`src/rtl/ascii_console.sv`:
```
// Character console front end: turns a stream of ASCII codes into text-buffer cell writes with cursor control.
// Optional build macro CONSOLE_TAB_EN: 0x09 advances the cursor to the next tab stop (every 8 columns).
module ascii_console #(
  parameter int unsigned COLS = 80,
  parameter int unsigned ROWS = 60
) (
  input  logic        clk,
  input  logic        rst,
  input  logic        char_valid,
  input  logic [7:0]  char_data,
  input  logic [23:0] char_color,
  output logic        char_ready,
  output logic        ascii_write_en,
  output logic [12:0] ascii_write_address,
  output logic [31:0] ascii_input,
  output logic [6:0]  cursor_col,
  output logic [5:0]  cursor_row,
  output logic        busy
);

  localparam int unsigned ADDR_W = 13;
  localparam int unsigned COL_W  = 7;
  localparam int unsigned ROW_W  = 6;
  localparam logic [7:0]  SPACE  = 8'h20;

  typedef enum logic [1:0] {
    S_IDLE,
    S_WRITE,
    S_CLEAR_LINE,
    S_CLEAR_SCREEN
  } state_t;

  state_t              state_q, state_d;
  logic [COL_W-1:0]    col_q, col_d;
  logic [ROW_W-1:0]    row_q, row_d;
  logic [23:0]         color_q, color_d;
  logic [7:0]          char_q, char_d;
  logic [ADDR_W-1:0]   addr_q, addr_d;
  logic [ADDR_W-1:0]   cnt_q, cnt_d;
  logic                wrap_q, wrap_d;
  logic                do_lf;

  logic [ROW_W-1:0]    row_adv;
  logic [ADDR_W-1:0]   cur_addr;
  logic [ADDR_W-1:0]   adv_base;

  // Row advance wraps to the top; no scrolling.
  assign row_adv  = (row_q == ROW_W'(ROWS - 1)) ? '0 : row_q + ROW_W'(1);
  assign cur_addr = ADDR_W'(row_q) * ADDR_W'(COLS) + ADDR_W'(col_q);
  assign adv_base = ADDR_W'(row_adv) * ADDR_W'(COLS);

`ifdef CONSOLE_TAB_EN
  localparam logic [7:0] COLS_B = 8'(COLS);
  logic [7:0] tab_col;
  assign tab_col = {1'b0, col_q[COL_W-1:3], 3'b000} + 8'd8;
`endif

  always_ff @(posedge clk) begin
    if (rst) begin
      state_q <= S_CLEAR_SCREEN;
      col_q   <= '0;
      row_q   <= '0;
      color_q <= 24'hFFFFFF;
      char_q  <= SPACE;
      addr_q  <= '0;
      cnt_q   <= '0;
      wrap_q  <= 1'b0;
    end else begin
      state_q <= state_d;
      col_q   <= col_d;
      row_q   <= row_d;
      color_q <= color_d;
      char_q  <= char_d;
      addr_q  <= addr_d;
      cnt_q   <= cnt_d;
      wrap_q  <= wrap_d;
    end
  end

  always_comb begin
    state_d = state_q;
    col_d   = col_q;
    row_d   = row_q;
    color_d = color_q;
    char_d  = char_q;
    addr_d  = addr_q;
    cnt_d   = cnt_q;
    wrap_d  = wrap_q;
    do_lf   = 1'b0;

    unique case (state_q)
      S_IDLE: begin
        if (char_valid && char_ready) begin
          color_d = char_color;
          char_d  = char_data;
          case (char_data)
            8'h0A: do_lf = 1'b1;
            8'h0D: col_d = '0;
            8'h08: begin
              if (col_q != '0) begin
                col_d   = col_q - COL_W'(1);
                addr_d  = cur_addr - ADDR_W'(1);
                char_d  = SPACE;
                wrap_d  = 1'b0;
                state_d = S_WRITE;
              end
            end
            8'h0C: begin
              col_d   = '0;
              row_d   = '0;
              addr_d  = '0;
              char_d  = SPACE;
              state_d = S_CLEAR_SCREEN;
            end
`ifdef CONSOLE_TAB_EN
            8'h09: begin
              if (tab_col >= COLS_B) do_lf = 1'b1;
              else                   col_d = tab_col[COL_W-1:0];
            end
`endif
            default: begin
              addr_d  = cur_addr;
              state_d = S_WRITE;
              if (col_q == COL_W'(COLS - 1)) begin
                col_d  = '0;
                row_d  = row_adv;
                wrap_d = 1'b1;
              end else begin
                col_d  = col_q + COL_W'(1);
                wrap_d = 1'b0;
              end
            end
          endcase
          // Line feed (or a tab past the last stop) clears the freshly entered row.
          if (do_lf) begin
            col_d   = '0;
            row_d   = row_adv;
            addr_d  = adv_base;
            cnt_d   = '0;
            char_d  = SPACE;
            state_d = S_CLEAR_LINE;
          end
        end
      end
      S_WRITE: begin
        wrap_d = 1'b0;
        if (wrap_q) begin
          addr_d  = cur_addr;
          cnt_d   = '0;
          char_d  = SPACE;
          state_d = S_CLEAR_LINE;
        end else begin
          state_d = S_IDLE;
        end
      end
      S_CLEAR_LINE: begin
        addr_d = addr_q + ADDR_W'(1);
        cnt_d  = cnt_q + ADDR_W'(1);
        if (cnt_q == ADDR_W'(COLS - 1)) state_d = S_IDLE;
      end
      S_CLEAR_SCREEN: begin
        addr_d = addr_q + ADDR_W'(1);
        if (addr_q == ADDR_W'(ROWS * COLS - 1)) state_d = S_IDLE;
      end
      default: state_d = S_IDLE;
    endcase
  end

  // Outputs are forced quiet while reset is held.
  assign char_ready          = !rst && (state_q == S_IDLE);
  assign busy                = rst || (state_q != S_IDLE);
  assign ascii_write_en      = !rst && (state_q != S_IDLE);
  assign ascii_write_address = rst ? '0 : addr_q;
  assign ascii_input         = rst ? '0 : {char_q, color_q};
  assign cursor_col          = col_q;
  assign cursor_row          = row_q;

endmodule

```
`config.mk`:
```
export PLATFORM = ihp-sg13g2
export DESIGN_NAME = ascii_console
export DESIGN_NICKNAME = d
export VERILOG_FILES = /design/src/rtl/ascii_console.sv
export SDC_FILE = /design/constraint.sdc
export NUM_CORES = 1
export LEC_CHECK = 0
export ABC_AREA = 1
export BUFFER_PORTS_ARGS = -buffer_cell sg13g2_buf_2
export CORE_UTILIZATION = 54
export DETAILED_ROUTE_END_ITERATION = 12
export GPL_TIMING_DRIVEN = 1
export PLACE_DENSITY = 0.78
export SYNTH_ARGS = -nofsm -noshare
export SYNTH_HDL_FRONTEND = slang
export SYNTH_SLANG_ARGS = --single-unit
export TNS_END_PERCENT = 1
```
`constraint.sdc`:
```
create_clock -name clk -period 3.6 [get_ports clk]
set_clock_uncertainty 0.2 [all_clocks]
set_input_delay 0.72 -clock clk [delete_from_list [all_inputs] [get_ports clk]]
set_output_delay 0.72 -clock clk [all_outputs]
set_load 0.02 [all_outputs]
```
`ihp-sg13g2_excerpts/config.mk`:
```
# Some lines of ihp-sg13g2/config.mk
# A value set with ?= is a default, which the design's own settings replace.
export DONT_USE_CELLS += \
sg13g2_lgcp_1 \
sg13g2_sighold \
sg13g2_slgcp_1 \
sg13g2_dfrbp_2
export MIN_ROUTING_LAYER    ?= Metal2
export MAX_ROUTING_LAYER    ?= Metal5
```
`ihp-sg13g2_excerpts/tech.lef`:
```
# Some lines of ihp-sg13g2/lef/sg13g2_tech.lef
LAYER Metal2
  TYPE ROUTING ;
  DIRECTION VERTICAL ;
  PITCH 0.48 ;
  WIDTH 0.20 ;
END Metal2
LAYER Metal3
  TYPE ROUTING ;
  DIRECTION HORIZONTAL ;
  PITCH 0.42 ;
  WIDTH 0.20 ;
END Metal3
LAYER Metal4
  TYPE ROUTING ;
  DIRECTION VERTICAL ;
  PITCH 0.48 ;
  WIDTH 0.20 ;
END Metal4
LAYER Metal5
  TYPE ROUTING ;
  DIRECTION HORIZONTAL ;
  PITCH 0.42 ;
  WIDTH 0.20 ;
END Metal5
# Some lines of ihp-sg13g2/lef/sg13g2_stdcell.lef
SITE CoreSite
  CLASS CORE ;
  SIZE 0.48 BY 3.78 ;
END CoreSite
```
`ihp-sg13g2_excerpts/setRC.tcl`:
```
# Some lines of ihp-sg13g2/setRC.tcl
# Resistance in kohm and capacitance in pF, per um of wire. Final timing uses extracted values instead.
set_layer_rc -layer Metal2 -resistance 2.53519E-03 -capacitance 1.69121E-04
set_layer_rc -layer Metal3 -resistance 1.54329E-03 -capacitance 1.82832E-04
set_layer_rc -layer Metal4 -resistance 6.31424E-04 -capacitance 1.66454E-04
set_layer_rc -layer Metal5 -resistance 6.84051E-04 -capacitance 8.57431E-05
set_wire_rc -signal -resistance 2.07259E-03 -capacitance 1.73072E-04
set_wire_rc -clock -resistance 2.48603E-03 -capacitance 1.44812E-04
```
`ihp-sg13g2_excerpts/cells.lib`:
```
/* Parts of the Liberty data used for synthesis and timing (excerpt, values as in the source).
   Cells: for some kinds of gate, the type with the most total area after synthesis (run 1). Some
   cells of the worst setup path after layout (run 1) are included. Delay tables are given for some
   arcs of that path. Everything else is left out. */
/* ihp-sg13g2/lib/sg13g2_stdcell_typ_1p20V_25C.lib */
library (sg13g2_stdcell_typ_1p20V_25C) {
  delay_model : table_lookup;
  capacitive_load_unit (1,pf);
  leakage_power_unit : "1pW";
  time_unit : "1ns";
  voltage_unit : "1V";
  nom_temperature : 25;
  nom_voltage : 1.2;
  operating_conditions (sg13g2_stdcell_typ_1p20V_25C) {
    process : 1;
    temperature : 25;
    voltage : 1.2;
  }
  lu_table_template (TIMING_DELAY_7x7ds1) {
    variable_1 : input_net_transition;
    variable_2 : total_output_net_capacitance;
  }
  cell (sg13g2_a21oi_1) {
    area : 9.072;
    cell_leakage_power : 114.477;
    pin (Y) {
      direction : "output";
      function : "!((A1*A2)+B1)";
    }
    pin (A1) {
      direction : "input";
      capacitance : 0.00301392;
    }
    pin (A2) {
      direction : "input";
      capacitance : 0.00304949;
    }
    pin (B1) {
      direction : "input";
      capacitance : 0.00287829;
    }
  }
  cell (sg13g2_buf_2) {
    area : 9.072;
    pin (X) {
      direction : "output";
      function : "A";
      timing () {
        related_pin : "A";
        timing_sense : positive_unate;
        timing_type : combinational;
        cell_rise (TIMING_DELAY_7x7ds1) {
          index_1 ("0.0186, 0.0966, 0.174, 0.3294, 0.6408, 1.263, 2.5074");
          index_2 ("0.001, 0.0468, 0.078, 0.1296, 0.216, 0.36, 0.6");
          values ( \
            "0.0560683, 0.126202, 0.169967, 0.241918, 0.362315, 0.562233, 0.895548", \
            "0.0935084, 0.164723, 0.20844, 0.280341, 0.400506, 0.601202, 0.934418", \
            "0.117733, 0.190429, 0.234213, 0.306203, 0.42641, 0.626761, 0.960431", \
            "0.152792, 0.229717, 0.272788, 0.344359, 0.46425, 0.664215, 0.997503", \
            "0.200937, 0.287749, 0.330368, 0.401223, 0.520785, 0.719891, 1.05289", \
            "0.26609, 0.368462, 0.411913, 0.48229, 0.601108, 0.800279, 1.13212", \
            "0.354724, 0.48041, 0.528316, 0.600564, 0.719995, 0.917843, 1.24889" \
          );
        }
      }
    }
    pin (A) {
      direction : "input";
      capacitance : 0.00261926;
    }
  }
  cell (sg13g2_dfrbpq_1) {
    area : 48.9888;
    cell_leakage_power : 510.516;
    pin (Q) {
      direction : "output";
      function : "IQ";
    }
    pin (CLK) {
      direction : "input";
      capacitance : 0.00276968;
    }
    pin (D) {
      direction : "input";
      capacitance : 0.00141962;
    }
    pin (RESET_B) {
      direction : "input";
      capacitance : 0.00508666;
    }
    ff (IQ,IQN) {
      clear : "RESET_B'";
      clocked_on : "CLK";
      next_state : "D";
    }
  }
  cell (sg13g2_inv_1) {
    area : 5.4432;
    cell_leakage_power : 63.0032;
    pin (Y) {
      direction : "output";
      function : "!(A)";
    }
    pin (A) {
      direction : "input";
      capacitance : 0.00286745;
    }
  }
  cell (sg13g2_nand2_1) {
    area : 7.2576;
    cell_leakage_power : 81.2456;
    pin (Y) {
      direction : "output";
      function : "!(A*B)";
    }
    pin (A) {
      direction : "input";
      capacitance : 0.00288593;
    }
    pin (B) {
      direction : "input";
      capacitance : 0.00297812;
    }
  }
  cell (sg13g2_nor2_1) {
    area : 7.2576;
    cell_leakage_power : 82.9235;
    pin (Y) {
      direction : "output";
      function : "!(A+B)";
    }
    pin (A) {
      direction : "input";
      capacitance : 0.00304068;
    }
    pin (B) {
      direction : "input";
      capacitance : 0.00291906;
    }
  }
  cell (sg13g2_nor2b_1) {
    area : 9.072;
    pin (Y) {
      direction : "output";
      function : "!(A+!B_N)";
      timing () {
        related_pin : "A";
        timing_sense : negative_unate;
        timing_type : combinational;
        cell_fall (TIMING_DELAY_7x7ds1) {
          index_1 ("0.0186, 0.0966, 0.174, 0.3294, 0.6408, 1.263, 2.5074");
          index_2 ("0.001, 0.0234, 0.039, 0.0648, 0.108, 0.18, 0.3");
          values ( \
            "0.0218649, 0.0737125, 0.108211, 0.165156, 0.260477, 0.419347, 0.684112", \
            "0.0430792, 0.119788, 0.157283, 0.215415, 0.310776, 0.469645, 0.734273", \
            "0.0544813, 0.15415, 0.198173, 0.261727, 0.359744, 0.518857, 0.783385", \
            "0.0687593, 0.205549, 0.262289, 0.339516, 0.449647, 0.615229, 0.880707", \
            "0.0872191, 0.280762, 0.358065, 0.460062, 0.597672, 0.79008, 1.07372", \
            "0.108967, 0.384378, 0.495463, 0.635317, 0.822715, 1.06855, 1.40809", \
            "0.130693, 0.515384, 0.677396, 0.882971, 1.1426, 1.48354, 1.92662" \
          );
        }
      }
    }
    pin (A) {
      direction : "input";
      capacitance : 0.00292348;
    }
    pin (B_N) {
      direction : "input";
      capacitance : 0.00226593;
    }
  }
}
```
## Word level (Yosys, flattened, before mapping)

Index checks and enable logic that the tools add are counted.

| operators by class | value |
|---|---|
| $add $sub $neg | 7 |
| $mul | 2 |
| div/mod/pow operators | 0 |
| order comparisons | 0 |
| equality and inequality tests | 23 |
| shift operators | 0 |
| muxes and demuxes | 42 |
| bitwise logic cells | 0 |
| reductions and logical operators | 24 |

Operators with widths:

| operator | count |
|---|---|
| case mux 13 bit (3 select lines) | 3 |
| two-way mux 13 bit | 8 |
| == test 8 x 4 -> 1 bit, second input constant | 4 |
| two-way mux 32 bit | 1 |
| two-way mux 8 bit | 4 |
| case mux 8 bit (2 select lines) | 2 |
| adder 13 x 1 -> 13 bit, second input constant | 2 |
| two-way mux 7 bit | 3 |
| case mux 7 bit (3 select lines) | 1 |
| AND reduction 4 bit | 5 |
| multiplier 6 x 3 -> 9 bit, second input constant | 2 |
| two-way mux 6 bit | 3 |
| != test 2 bit, second input constant | 7 |
| adder 13 x 7 -> 13 bit | 1 |
| == test 13 bit, second input constant | 1 |
| == test 13 x 7 -> 1 bit, second input constant | 1 |
| subtractor 13 x 1 -> 13 bit, second input constant | 1 |
| two-way mux 2 bit | 6 |
| case mux 6 bit (2 select lines) | 1 |
| != test 3 bit, second input constant | 3 |
| case mux 2 bit (4 select lines) | 1 |
| adder 7 x 1 -> 7 bit, second input constant | 1 |
| == test 7 bit, second input constant | 1 |
| nonzero test 7 bit | 1 |
| other kinds (21) | 35 |

| word-level totals | value |
|---|---|
| flip-flop bits (word level) | 74 |
| bits in latches | 0 |
| RAM bits | 0 |
| ROM bits | 0 |
| input bits | 35 |
| output and inout port bits | 61 |
| word-level logic and storage cells | 106 |
| memories kept | 0 |

## Longest topological paths before layout

Gate-level depths: netlist (run 1).

| logic depth | value |
|---|---|
| depth after elaboration | 8 |
| gate-level depth with buffers | 20 |
| depth with buffers taken out | 19 |

## Worst setup path before layout (run 1)

No wires, ideal clock.

| timing | value |
|---|---|
| path kind | in2out |
| from | in rst |
| to | out ascii_write_address[0] |
| arrival time | 1.309 ns |
| setup slack | 1.371 ns |
| cell stages on the path | 4 |
| path buffers | 3 |
| cell sequence | buf_1 > buf_1 > buf_1 > nor2_1 |

| on the way | value |
|---|---|
| longest elaborated chain between the ends | 1 |

Ends and longest elaborated chain:

| element | line | source |
|---|---|---|
| start: declaration | 8 | `input logic rst,` |
| two-way mux 13 bit | 173 | `assign ascii_write_address = rst ? '0 : addr_q;` |
| end: declaration | 14 | `output logic [12:0] ascii_write_address,` |

Every way passes these cells.

## Final worst setup path (run 1)

| timing | value |
|---|---|
| from | in rst |
| to | out ascii_input[5] |

| on the way | value |
|---|---|
| longest elaborated chain between the ends | 1 |

Ends and longest elaborated chain:

| element | line | source |
|---|---|---|
| two-way mux 32 bit | 174 | `assign ascii_input = rst ? '0 : {char_q, color_q};` |
| end: declaration | 15 | `output logic [31:0] ascii_input,` |

Every way passes these cells.

## Use of the excerpt's cells after synthesis (run 1)

Cells by type:

| cell | count | area of all instances (um^2) |
|---|---|---|
| dfrbpq_1 | 74 | 3,625.2 |
| nand2_1 | 111 | 805.6 |
| nor2_1 | 88 | 638.7 |
| a21oi_1 | 69 | 626.0 |
| inv_1 | 93 | 506.2 |
| nor2b_1 | 45 | 408.2 |
| types not in the excerpt (25) | 273 | 2,857.3 |
| all cells | 753 | 9,467.2 |

## Worst setup path after layout (run 1), arc by arc

Loads are pin plus wire capacitance. Wire resistance can move a delay away from a plain table lookup.

| launch | value |
|---|---|
| path kind | in2out |
| arrival at the input port | 0.7200 ns |

Arc by arc:

| cell | timing arc | edges | input wire delay (ns) | slew at the input (ns) | load capacitance (pF) | cell delay (ns) | output arrival (ns) |
|---|---|---|---|---|---|---|---|
| buf_2 | A->X | rise->rise | 0.0000 | 0.0001 | 0.0411 | 0.1079 | 0.8279 |
| buf_2 | A->X | rise->rise | 0.0005 | 0.0920 | 0.0365 | 0.1459 | 0.9743 |
| buf_2 | A->X | rise->rise | 0.0011 | 0.0843 | 0.0253 | 0.1252 | 1.1005 |
| buf_1 | A->X | rise->rise | 0.0002 | 0.0623 | 0.0321 | 0.1584 | 1.2590 |
| buf_1 | A->X | rise->rise | 0.0005 | 0.1365 | 0.0244 | 0.1629 | 1.4225 |
| buf_1 | A->X | rise->rise | 0.0002 | 0.1061 | 0.0199 | 0.1413 | 1.5640 |
| nor2b_1 | A->Y | rise->fall | 0.0002 | 0.0891 | 0.0034 | 0.0491 | 1.6133 |
| buf_2 | A->X | fall->fall | 0.0000 | 0.0313 | 0.0239 | 0.0976 | 1.7109 |

| at the end point | value |
|---|---|
| arrival time | 1.7112 ns |
| data required time | 2.6800 ns |
| setup slack | 0.9688 ns |

==> results_dict.tcl, run 1 <==
set metrics [dict create \
    critPathLaunchType "primary input" \
    synth_cells 753 \
    status "complete, but fails checks" \
    p_per_area_nw_per_um2 170.3 \
    drv_fanout 1 \
    synth_top_area_cell "dfrbpq_1" \
    cts_setup_buffers 0 \
    cp.buffers_inverters 7 \
    grt_start_max_net_pins 17 \
    cts_hold_buf 0 \
    timing.final.ws_setup_ns 0.9688 \
    rows 34 \
    tightestPinTransition_ns 0.3618 \
    final-max-slew-violation-count 0 \
    arrival_ns 1.71 \
    ys_top_cells_by_area "dfrbpq_1 (38%), nand2_1 (8.5%), nor2_1 (6.7%)" \
    route.detailed.drc 0 \
    dieArea_um2 28030 \
    critPathKind "primary input to output port" \
    antenna_found_initial 0 \
    gp_congestion 0.5375 \
    wl_metal3_um 8695 \
    synthesis.area_um2 9468 \
    cts.path.max_buffers 2 \
    leakagePower_nw 410.8 \
    htree_levels 4 \
    rsz0062_at_grt "false" \
    timing.reg2reg.setup_slack_ns 1.40 \
    critPathMaxFanout 8 \
    holdWs_ns 0.09163 \
    dr_wl_metal4_um 859 \
    antenna_cells 0 \
    required_ns 2.68 \
    setup_viol 0 \
    cp_top_family "buffers and inverters" \
    first_pass_iters 5 \
    final_util 0.6610 \
    synth-seq-cells 74 \
    hold_viol 0 \
    wl_metal2_um 10520 \
    io_pins 96 \
    root_buffer "buf_4" \
    postSynthAreaPerCell_um2 12.57 \
    cp-end-kind "output port" \
    area.growth.synth_to_final_pct 18.44 \
    cts.sinks 74 \
    grt_pass1_vias 5297 \
    wirelength_um 20090 \
    grt_usage 0.09791 \
    min_period_ns 2.631 \
    relSlewSlack 0.8557 \
    drt_iter0_drc 416 \
    cts_resized 0 \
    drv_cap 0 \
    crit_path_max_incr_delay_ns 0.16 \
    overflow 0 \
    dr_total_vias 5371 \
    numCtsBuffers 17 \
    max-vdd-ir-drop_mv 2.793 \
    yosysSeqAreaShare 0.3829 \
    synth_top_area_share 0.3829 \
    highest_layer "Metal5" \
    cpMaxStageDelayCell "buf_1" \
    vias_per_cell 5.654 \
    hold_path_class "flip-flop to flip-flop" \
    place_hpwl_um 16360 \
    routedWlPerCell_um 21.15 \
    violations "fanout limit" \
    synth_flop_cell "dfrbpq_1" \
    clk_pin_slew_ns 0.03 \
    crit_path_frequent_cell "buf_2" \
    yosysUniqueCellTypes 31 \
    ys_warn_count 1 \
    fmax_mhz 380.0 \
    finalNetCount 981 \
    final_min_period_over_clock_period 0.7309 \
    path_cells "buf_2 -> buf_2 -> buf_2 -> buf_1 -> buf_1 -> buf_1 -> nor2b_1 -> buf_2" \
    grt_pass1_wl_um 32550 \
    taps 0 \
    start_util 0.5581 \
    clk_latency_ns 0.33 \
    port_buffers 95 \
    post-place-ws_ns 0.8656 \
    die-width_um 167.4 \
    ant_nets 0 \
    die-height_um 167.4 \
    drive_above_1_share 0.1642 \
    cts_tree "done" \
    setup_tns_ns 0 \
    core_area_um2 16960 \
]
-- Yosys cell counts (6+ instances only) --
cell type and number:
a21oi_1 69, nor2b_1 45, xor2_1 6, xnor2_1 15, nand2_1 111, o21ai_1 45
nor2_2 13, nand3_1 37, nand2_2 13, nand2b_1 11, inv_1 93, dfrbpq_1 74
a221oi_1 9, nor3_1 48, nor2_1 88, buf_1 19, nor4_1 6, a22oi_1 10
inv_2 6
-- layer usage --
| metal | global-route usage | vias up |
|---|---|---|
| Metal4 | 0 | 2 |
| Metal2 | 0.2555 | 2377 |
| Metal3 | 0.1486 | 175 |
| Metal5 | 0 | - |
| Metal1 | - | 2817 |
-- layout by cell type (no fill, tap or decap) --
| cell type | netlist | layout |
|---|---|---|
| buf_8 | 5 | 16 |
| xor2_1 | 6 | 6 |
| buf_4 | 5 | 1 |
| nand2b_1 | 11 | 11 |
| a221oi_1 | 9 | 9 |
| tiehi | 1 | 74 |
| nand2_1 | 111 | 111 |
| nor3_2 | 1 | 1 |
| nor2_2 | 13 | 13 |
| buf_2 | 0 | 97 |
| nor3_1 | 48 | 48 |
| inv_4 | 2 | 2 |
| o21ai_1 | 45 | 45 |
| nor2b_1 | 45 | 45 |
| xnor2_1 | 15 | 15 |
| a21oi_2 | 2 | 2 |
| nand3b_1 | 2 | 2 |
| nand2_2 | 13 | 13 |
| a21o_1 | 5 | 5 |
| nand4_1 | 3 | 3 |
| nor2_1 | 88 | 88 |
| a22oi_1 | 10 | 10 |
| nor4_1 | 6 | 6 |
| inv_1 | 93 | 99 |
| buf_1 | 19 | 33 |
| a21oi_1 | 69 | 69 |
| and2_1 | 4 | 4 |
| dfrbpq_1 | 74 | 74 |
| nand3_1 | 37 | 37 |
| nor2b_2 | 3 | 3 |
| nor4_2 | 2 | 2 |
| inv_2 | 6 | 6 |
-- layout make-up --
| cell class | instances | area, um^2 |
|---|---|---|
| fillers | 902 | 5752 |
| flip-flops and latches | 74 | 3625 |
| repair buffers | 130 | 1119 |
| multi-input cells | 548 | 4935 |
| clock inverters | 6 | 32.66 |
| clock buffers | 17 | 391.9 |
| tie cells | 74 | 537.1 |
| inverters | 101 | 571.5 |
-- path summary, 6_finish.rpt --
path,from,end,cells past startpoint
hold / removal,cnt_q[12],cnt_q[12],1
setup / recovery,rst,ascii_input[5],8
setup reg to reg,state_q[1],cnt_q[12],11
hold reg to reg,cnt_q[12],cnt_q[12],1
-- worst register-to-register path: stages (launching register included) --
cell and delay (ns):
dfrbpq_1 0.25, nor2_2 0.24, inv_4 0.12, nor2_2 0.10, nand2_2 0.15, inv_2 0.14, o21ai_1 0.10, nand3b_1 0.30
nor4_2 0.20, and2_1 0.16, o21ai_1 0.06, a21oi_1 0.07
-- cell families after synthesis --
group | Yosys count | share of synthesized area
AND/OR/NAND/NOR | 387 | 0.3448
AO/OA/AOI/OAI | 140 | 0.1443
buffers and inverters | 130 | 0.09506
flip-flops | 74 | 0.3829
XOR/XNOR | 21 | 0.03220
other | 1 | 0.0007666
-- report_power, final --
part           switching (mW)  internal [mW]
Sequential             0.0181           1.11
Combinational           0.128         0.0731
Clock                   0.236          0.340
-- flip-flops by register name, summed over array words and instances (netlist names) --
signal and count:
wrap_q 1, cursor_row 6, char_q 8, color_q 24, addr_q 13, state_q 2
cnt_q 13, cursor_col 7
-- through the flow --
step	cells	power [mW]	instance area, um^2
global placement	927	1.335	10790
CTS	950	1.918	11210
floorplan	826	1.276	9997
finish	950	1.909	11210
detailed placement	927	1.342	10790
global route	950	1.980	11210
(Power assumes the default switching activity.)
==> run 2: changes to the inputs <==
--- a/config.mk
+++ b/config.mk
@@ -5,9 +5,9 @@
 export SDC_FILE = /design/constraint.sdc
 export NUM_CORES = 1
 export LEC_CHECK = 0
-export ABC_AREA = 1
+export ABC_AREA = 0
 export BUFFER_PORTS_ARGS = -buffer_cell sg13g2_buf_2
-export CORE_UTILIZATION = 54
+export CORE_UTILIZATION = 53
 export DETAILED_ROUTE_END_ITERATION = 12
 export GPL_TIMING_DRIVEN = 1
 export PLACE_DENSITY = 0.78
==> constraint.sdc (replaced) <==
create_clock -name clk -period 2.2 [get_ports clk]
set_clock_uncertainty 0.2 [all_clocks]
set_input_delay 0.44 -clock clk [delete_from_list [all_inputs] [get_ports clk]]
set_output_delay 0.44 -clock clk [all_outputs]
set_load 0.02 [all_outputs]
==> run 2 against run 1 <==
Net effect: the flow still finishes with violations (fanout limit); hold slack improved by 0.023 ns; die area up 9.2%; critical path depth grew 4; routed wire length up 13%; first-iteration DRC count rose by 16%; cell area up 14%; clock-buffer cell count unchanged.
==> results_dict.tcl, run 2 <==
set metrics [dict create \
    status "complete, but fails checks" \
    violations "fanout limit" \
    cts_tree "done" \
    cts.path.max_buffers 2 \
    synth_compound_area_frac 0.2084 \
    fmax_mhz 484.2 \
    final_min_period_over_clock_period 0.9388 \
    critPathLaunchType "flip-flop" \
    synth_comb_area_leader "simple AND/OR/NAND/NOR gates" \
    cts.sinks 74 \
    synth.most_common_cell "o21ai_1" \
    grt_use_metal2 0.2623 \
    die-width_um 175.0 \
    hold_viol 0 \
    reg2reg_from "cursor_row[1]" \
    grt_start_max_net_pins 17 \
    post-place-ws_ns -0.001244 \
    root_buffer "buf_8" \
    grt_usage 0.1021 \
    synth_commonest_cells "o21ai_1 (101), nor2_1 (75), dfrbpq_1 (74)" \
    cp-end-kind "flip-flop" \
    die-height_um 175.0 \
    yosysUniqueCellTypes 34 \
    startpoint "cursor_row[1]" \
    area.growth.synth_to_final_pct 22.73 \
    port_buffers 95 \
    critPathMaxFanout 8 \
    numCtsBuffers 17 \
    largest-register "color_q" \
    grt_pass1_wl_um 36970 \
    max-vdd-ir-drop_mv 6.355 \
    p_per_area_nw_per_um2 298.1 \
    layout_common_cells "o21ai_1 (101), buf_2 (101), buf_1 (97)" \
    synth_cells 796 \
    dieArea_um2 30610 \
    clk_latency_ns 0.30 \
    yosysSeqAreaShare 0.3491 \
    hold_depth 3 \
    overflow 0 \
    antenna_found_initial 0 \
    synth_top_area_share 0.3491 \
    taps 0 \
    drv_fanout 1 \
    place_hpwl_um 17850 \
    clk_pin_slew_ns 0.03 \
    largest_reg_flops 24 \
    grt_busiest_layer "Metal2" \
    gp_congestion 0.5387 \
    ant_nets 0 \
    hold_path_end "color_q[18]" \
    final.fill_count 1024 \
    min_period_ns 2.065 \
    ys_top_cells_by_area "dfrbpq_1 (35%), o21ai_1 (8.8%), nor2_1 (5.2%)" \
    hp-start "char_color[18]" \
    final-max-slew-violation-count 0 \
    vias_per_cell 5.910 \
    reg_top3 "color_q: 24 flops, addr_q: 13 flops, cnt_q: 13 flops" \
    holdWs_ns 0.1151 \
    grt_use_metal3 0.1572 \
    synthSimpleGateAreaFrac 0.2827 \
    relSlewSlack 0.8911 \
    r2r_cells 12 \
    finalNetCount 1047 \
    grt_pass1_vias 5925 \
    drive_above_1_share 0.1280 \
    cts_hold_buf 0 \
    ys_warn_count 1 \
    routedWlPerCell_um 22.28 \
    htree_levels 4 \
    postSynthAreaPerCell_um2 13.04 \
    synth_flop_cell "dfrbpq_1" \
    dr_total_vias 6005 \
    grt_use_metal4 0.0007371 \
    start_util 0.5463 \
    synth_mux_area_frac 0.006990 \
    synthesis.area_um2 10380 \
    wirelength_um 22640 \
    rows 36 \
    route.detailed.drc 0 \
    antenna_cells 0 \
    io_pins 96 \
    arrival_ns 2.02 \
    final-seq-area_um2 3625 \
    hold_path_class "primary input to flip-flop" \
    synth_top_area_cell "dfrbpq_1" \
    setup_viol 0 \
    synth-seq-cells 74 \
    timing.reg2reg.setup_slack_ns 0.13 \
    core_area_um2 19010 \
    timing.final.ws_setup_ns 0.1345 \
    drt_iter0_drc 481 \
    critPathKind "flip-flop to flip-flop" \
    leakagePower_nw 455.3 \
    tightestPinTransition_ns 0.2730 \
    drv_cap 0 \
    required_ns 2.15 \
    multi_input_area_um2 5870 \
    synth_xor_area_frac 0.06571 \
    reg2reg_to "addr_q[11]" \
    first_pass_iters 7 \
]
[run 2: critical path, stage by stage, from the launching register on]
cell      delay (ns)
dfrbpq_1        0.25
buf_8           0.11
buf_2           0.10
or2_1           0.10
nand4_1         0.20
nand3_1         0.13
buf_2           0.12
nand4_1         0.15
buf_1           0.12
nor2_2          0.10
o21ai_1         0.08
mux2_1          0.13
a221oi_1        0.15
[run 2: power breakdown]
group	internal, mW	total [mW]	switching (mW)
clock	1.10	1.56	0.467
sequential	1.81	1.85	0.0392
combinational	0.153	0.383	0.229
[run 2: final cells by class]
cell class                 instances  share of cell area
inverter                          50             0.02136
clock buffer                      17             0.05880
clock inverter                     6            0.002563
multi-input combinational        595              0.4606
sequential                        74              0.2845
timing repair buffer             200              0.1301
tie                               74             0.04214
[run 2: timing repair]
item,CTS,global route
gates resized for setup,1,2
setup buffers,0,5
pin swaps,0,5
endpoints found under the hold margin,0,0
endpoints found under the setup margin,1,4
gates cloned,0,0
[run 2: stage by stage]
stage          total power, mW    util  std cells  setup TNS, ns  cell area, um^2
4_1_cts                  3.821  0.6682       1011              0            12700
6_report                 3.800  0.6705       1016              0            12740
2_1_floorplan            2.123       -        869              0            10910
3_5_place_dp             2.245  0.6265        988      -0.001244            11910
5_1_grt                  3.936  0.6705       1016      -0.005626            12740
3_3_place_gp             2.241  0.6261        987              0            11900
[run 2: logic make-up after synthesis]
family,after synthesis
XOR/XNOR,47
AND/OR/NAND/NOR,328
multiplexers,4
other,1
AO/OA/AOI/OAI,216
buffers and inverters,126
flip-flops,74
[run 2: how the worst max path moves through the flow]
stage / to / slack [ns]
2_1_floorplan: cnt_q[12] / 0.18
3_3_place_gp: cnt_q[12] / 0.12
4_1_cts: addr_q[9] / 0.06
6_report: addr_q[11] / 0.13
5_1_grt: addr_q[11] / -0.006
3_5_place_dp: addr_q[11] / -0.001
[run 2: metal layers]
metal	vias up	routed length, um
Metal1	3139	-
Metal2	2666	11510
Metal3	200	10060
Metal4	0	1069
Metal5	-	0
==> run 3: changes to the inputs <==
--- a/config.mk
+++ b/config.mk
@@ -7,10 +7,12 @@
 export LEC_CHECK = 0
 export ABC_AREA = 0
 export BUFFER_PORTS_ARGS = -buffer_cell sg13g2_buf_2
-export CORE_UTILIZATION = 53
+export CELL_PAD_IN_SITES_DETAIL_PLACEMENT = 1
+export CELL_PAD_IN_SITES_GLOBAL_PLACEMENT = 1
+export CORE_UTILIZATION = 41
 export DETAILED_ROUTE_END_ITERATION = 12
 export GPL_TIMING_DRIVEN = 1
-export PLACE_DENSITY = 0.78
+export PLACE_DENSITY_LB_ADDON = 0.1
 export SYNTH_ARGS = -nofsm -noshare
 export SYNTH_HDL_FRONTEND = slang
 export SYNTH_SLANG_ARGS = --single-unit
==> run 3 against run 2 <==
Net effect: the flow still finishes with violations (fanout limit); fmax up 2.8%; global-route usage down 0.59 points; first-iteration DRC count down 32%; clock-buffer cell count unchanged; die area up 23%; non-clock buffer count down 1; routed wire length up 17%; core utilization down 15 points; combinational power up 1%; sequential cell count unchanged; via count up 1.7%; sequential power about the same; critical path type unchanged; critical endpoint is now addr_q[9]; largest cell class unchanged.
==> results_dict.tcl, run 3 (synthesis results as in run 2) <==
set metrics [dict create \
    status "complete, but fails checks" \
    violations "fanout limit" \
    finalNetCount 1046 \
    place_area_um2 11940 \
    dr_wl_metal4_um 886 \
    crit_path_frequent_cell "a21oi_1" \
    drv_cap 0 \
    hold_path_end "color_q[20]" \
    hold_path_class "primary input to flip-flop" \
    reg2reg_to "addr_q[9]" \
    dr_total_vias 6110 \
    start_util 0.4217 \
    min_period_ns 2.009 \
    wl_metal3_um 11170 \
    cts_tree "done" \
    arrival_ns 1.95 \
    cp-end-kind "flip-flop" \
    final_util 0.5166 \
    hold_viol 0 \
    ant_nets 0 \
    antenna_cells 0 \
    clk_pin_slew_ns 0.03 \
    wl_metal2_um 14450 \
    cts_hold_buf 0 \
    final_area_um2 12720 \
    clk_latency_ns 0.31 \
    p_per_area_nw_per_um2 300.8 \
    final-max-slew-violation-count 0 \
    cts.path.max_buffers 2 \
    routedWlPerCell_um 26.17 \
    grt_pass1_vias 6240 \
    root_buffer "buf_8" \
    layout_common_cells "buf_2 (104), o21ai_1 (101), buf_1 (94)" \
    tightestPinTransition_ns 0.3662 \
    core_area_um2 24620 \
    port_buffers 95 \
    max-vdd-ir-drop_mv 13.49 \
    hold_depth 3 \
    gp_congestion 0.5630 \
    final_min_period_over_clock_period 0.9131 \
    timing.reg2reg.setup_slack_ns 0.19 \
    drt_iter0_drc 329 \
    setup_tns_ns 0 \
    reg2reg_from "cursor_row[0]" \
    place_hpwl_um 21660 \
    setup_viol 0 \
    grt_start_max_net_pins 17 \
    crit_path_max_incr_delay_ns 0.26 \
    drv_fanout 1 \
    cts_resized 0 \
    wirelength_um 26560 \
    grt_usage 0.09615 \
    htree_levels 4 \
    relSlewSlack 0.8540 \
    critPathKind "flip-flop to flip-flop" \
    taps 0 \
    drive_above_1_share 0.1281 \
    path_cells "buf_2 -> buf_1 -> buf_1 -> nor2b_1 -> a21oi_1 -> a21oi_1 -> nor2_1 -> nor4_1 -> a21oi_1 -> a221oi_1" \
    antenna_found_initial 0 \
    largest_reg_flops 24 \
    timing.final.ws_setup_ns 0.1913 \
    overflow 0 \
    dieArea_um2 37690 \
    cp_top_family "simple AND/OR/NAND/NOR gates" \
    vias_per_cell 6.020 \
    leakagePower_nw 696.6 \
    route.detailed.drc 0 \
    cpMaxStageDelayCell "dfrbpq_1" \
    critPathLaunchType "flip-flop" \
    numCtsBuffers 17 \
    die-width_um 194.1 \
    final_common_cell "buf_2" \
    cts.sinks 74 \
    rsz0062_at_grt "false" \
    largest-register "color_q" \
    reg_top3 "color_q: 24 flops, addr_q: 13 flops, cnt_q: 13 flops" \
    r2r_cells 10 \
    area.growth.synth_to_final_pct 22.51 \
    rows 41 \
    grt_pass1_wl_um 41890 \
    first_pass_iters 5 \
    cts_setup_buffers 0 \
    critPathMaxFanout 8 \
    die-height_um 194.1 \
    required_ns 2.14 \
    io_pins 96 \
    hp-start "char_color[20]" \
    fmax_mhz 497.8 \
    cp.buffers_inverters 3 \
    post-place-ws_ns 0.01861 \
]
[run 3: cell types whose count changed in the layout (fill, tap and decap cells not counted)]
cell / before / now
buf_1: 97 / 94
buf_2: 101 / 104
buf_4: 1 / 0
nor2_1: 74 / 75
nor2_2: 4 / 3
nor4_1: 9 / 10
nor4_2: 4 / 3
[run 3: layer usage]
layer   GRT usage  up-vias  part of all wire
Metal4  0.0009457        4             0.033
Metal3     0.1446      163              0.42
Metal2     0.2500     2803              0.54
Metal5          0        -            0.0023
Metal1          -     3140                 -
[run 3: metrics by stage]
stage	instances	hold slack [ns]	total power [mW]
2_1_floorplan	869	0.07714	2.123
3_3_place_gp	992	0.09313	2.249
3_5_place_dp	992	0.1147	2.259
4_1_cts	1015	0.08425	3.872
5_1_grt	1015	0.05720	3.983
6_report	1015	0.1118	3.827
[run 3: worst min-delay path, delay by kind of cell]
kind / cells / cell delay (ns)
buffers and inverters: 2 / 0.09
AOI/OAI and AO/OA: 1 / 0.05
[run 3: power breakdown]
group | switching, mW | internal (mW)
Sequential | 0.0419 | 1.81
Combinational | 0.235 | 0.153
Clock | 0.485 | 1.10
Total | 0.762 | 3.06
[run 3: how the worst max path moves through the flow]
stage,startpoint,slack [ns],to,depth (start not counted)
final,cursor_row[0],0.19,addr_q[9],10
after global routing,cursor_row[3],0.003,addr_q[9],11
after detailed placement,char_data[6],0.02,cursor_col[2],12
after floorplan,char_data[6],0.18,cnt_q[12],8
after CTS,cursor_row[0],0.20,addr_q[9],10
after global placement,char_data[6],0.04,cnt_q[12],9
[run 3: final cells by class]
cell class	instances	area, um^2
clock inverter	6	32.66
inverter	50	272.2
clock buffer	17	749.3
sequential	74	3625
multi-input combinational	595	5855
tie	74	537.1
fill	1853	11900
timing repair buffer	199	1649
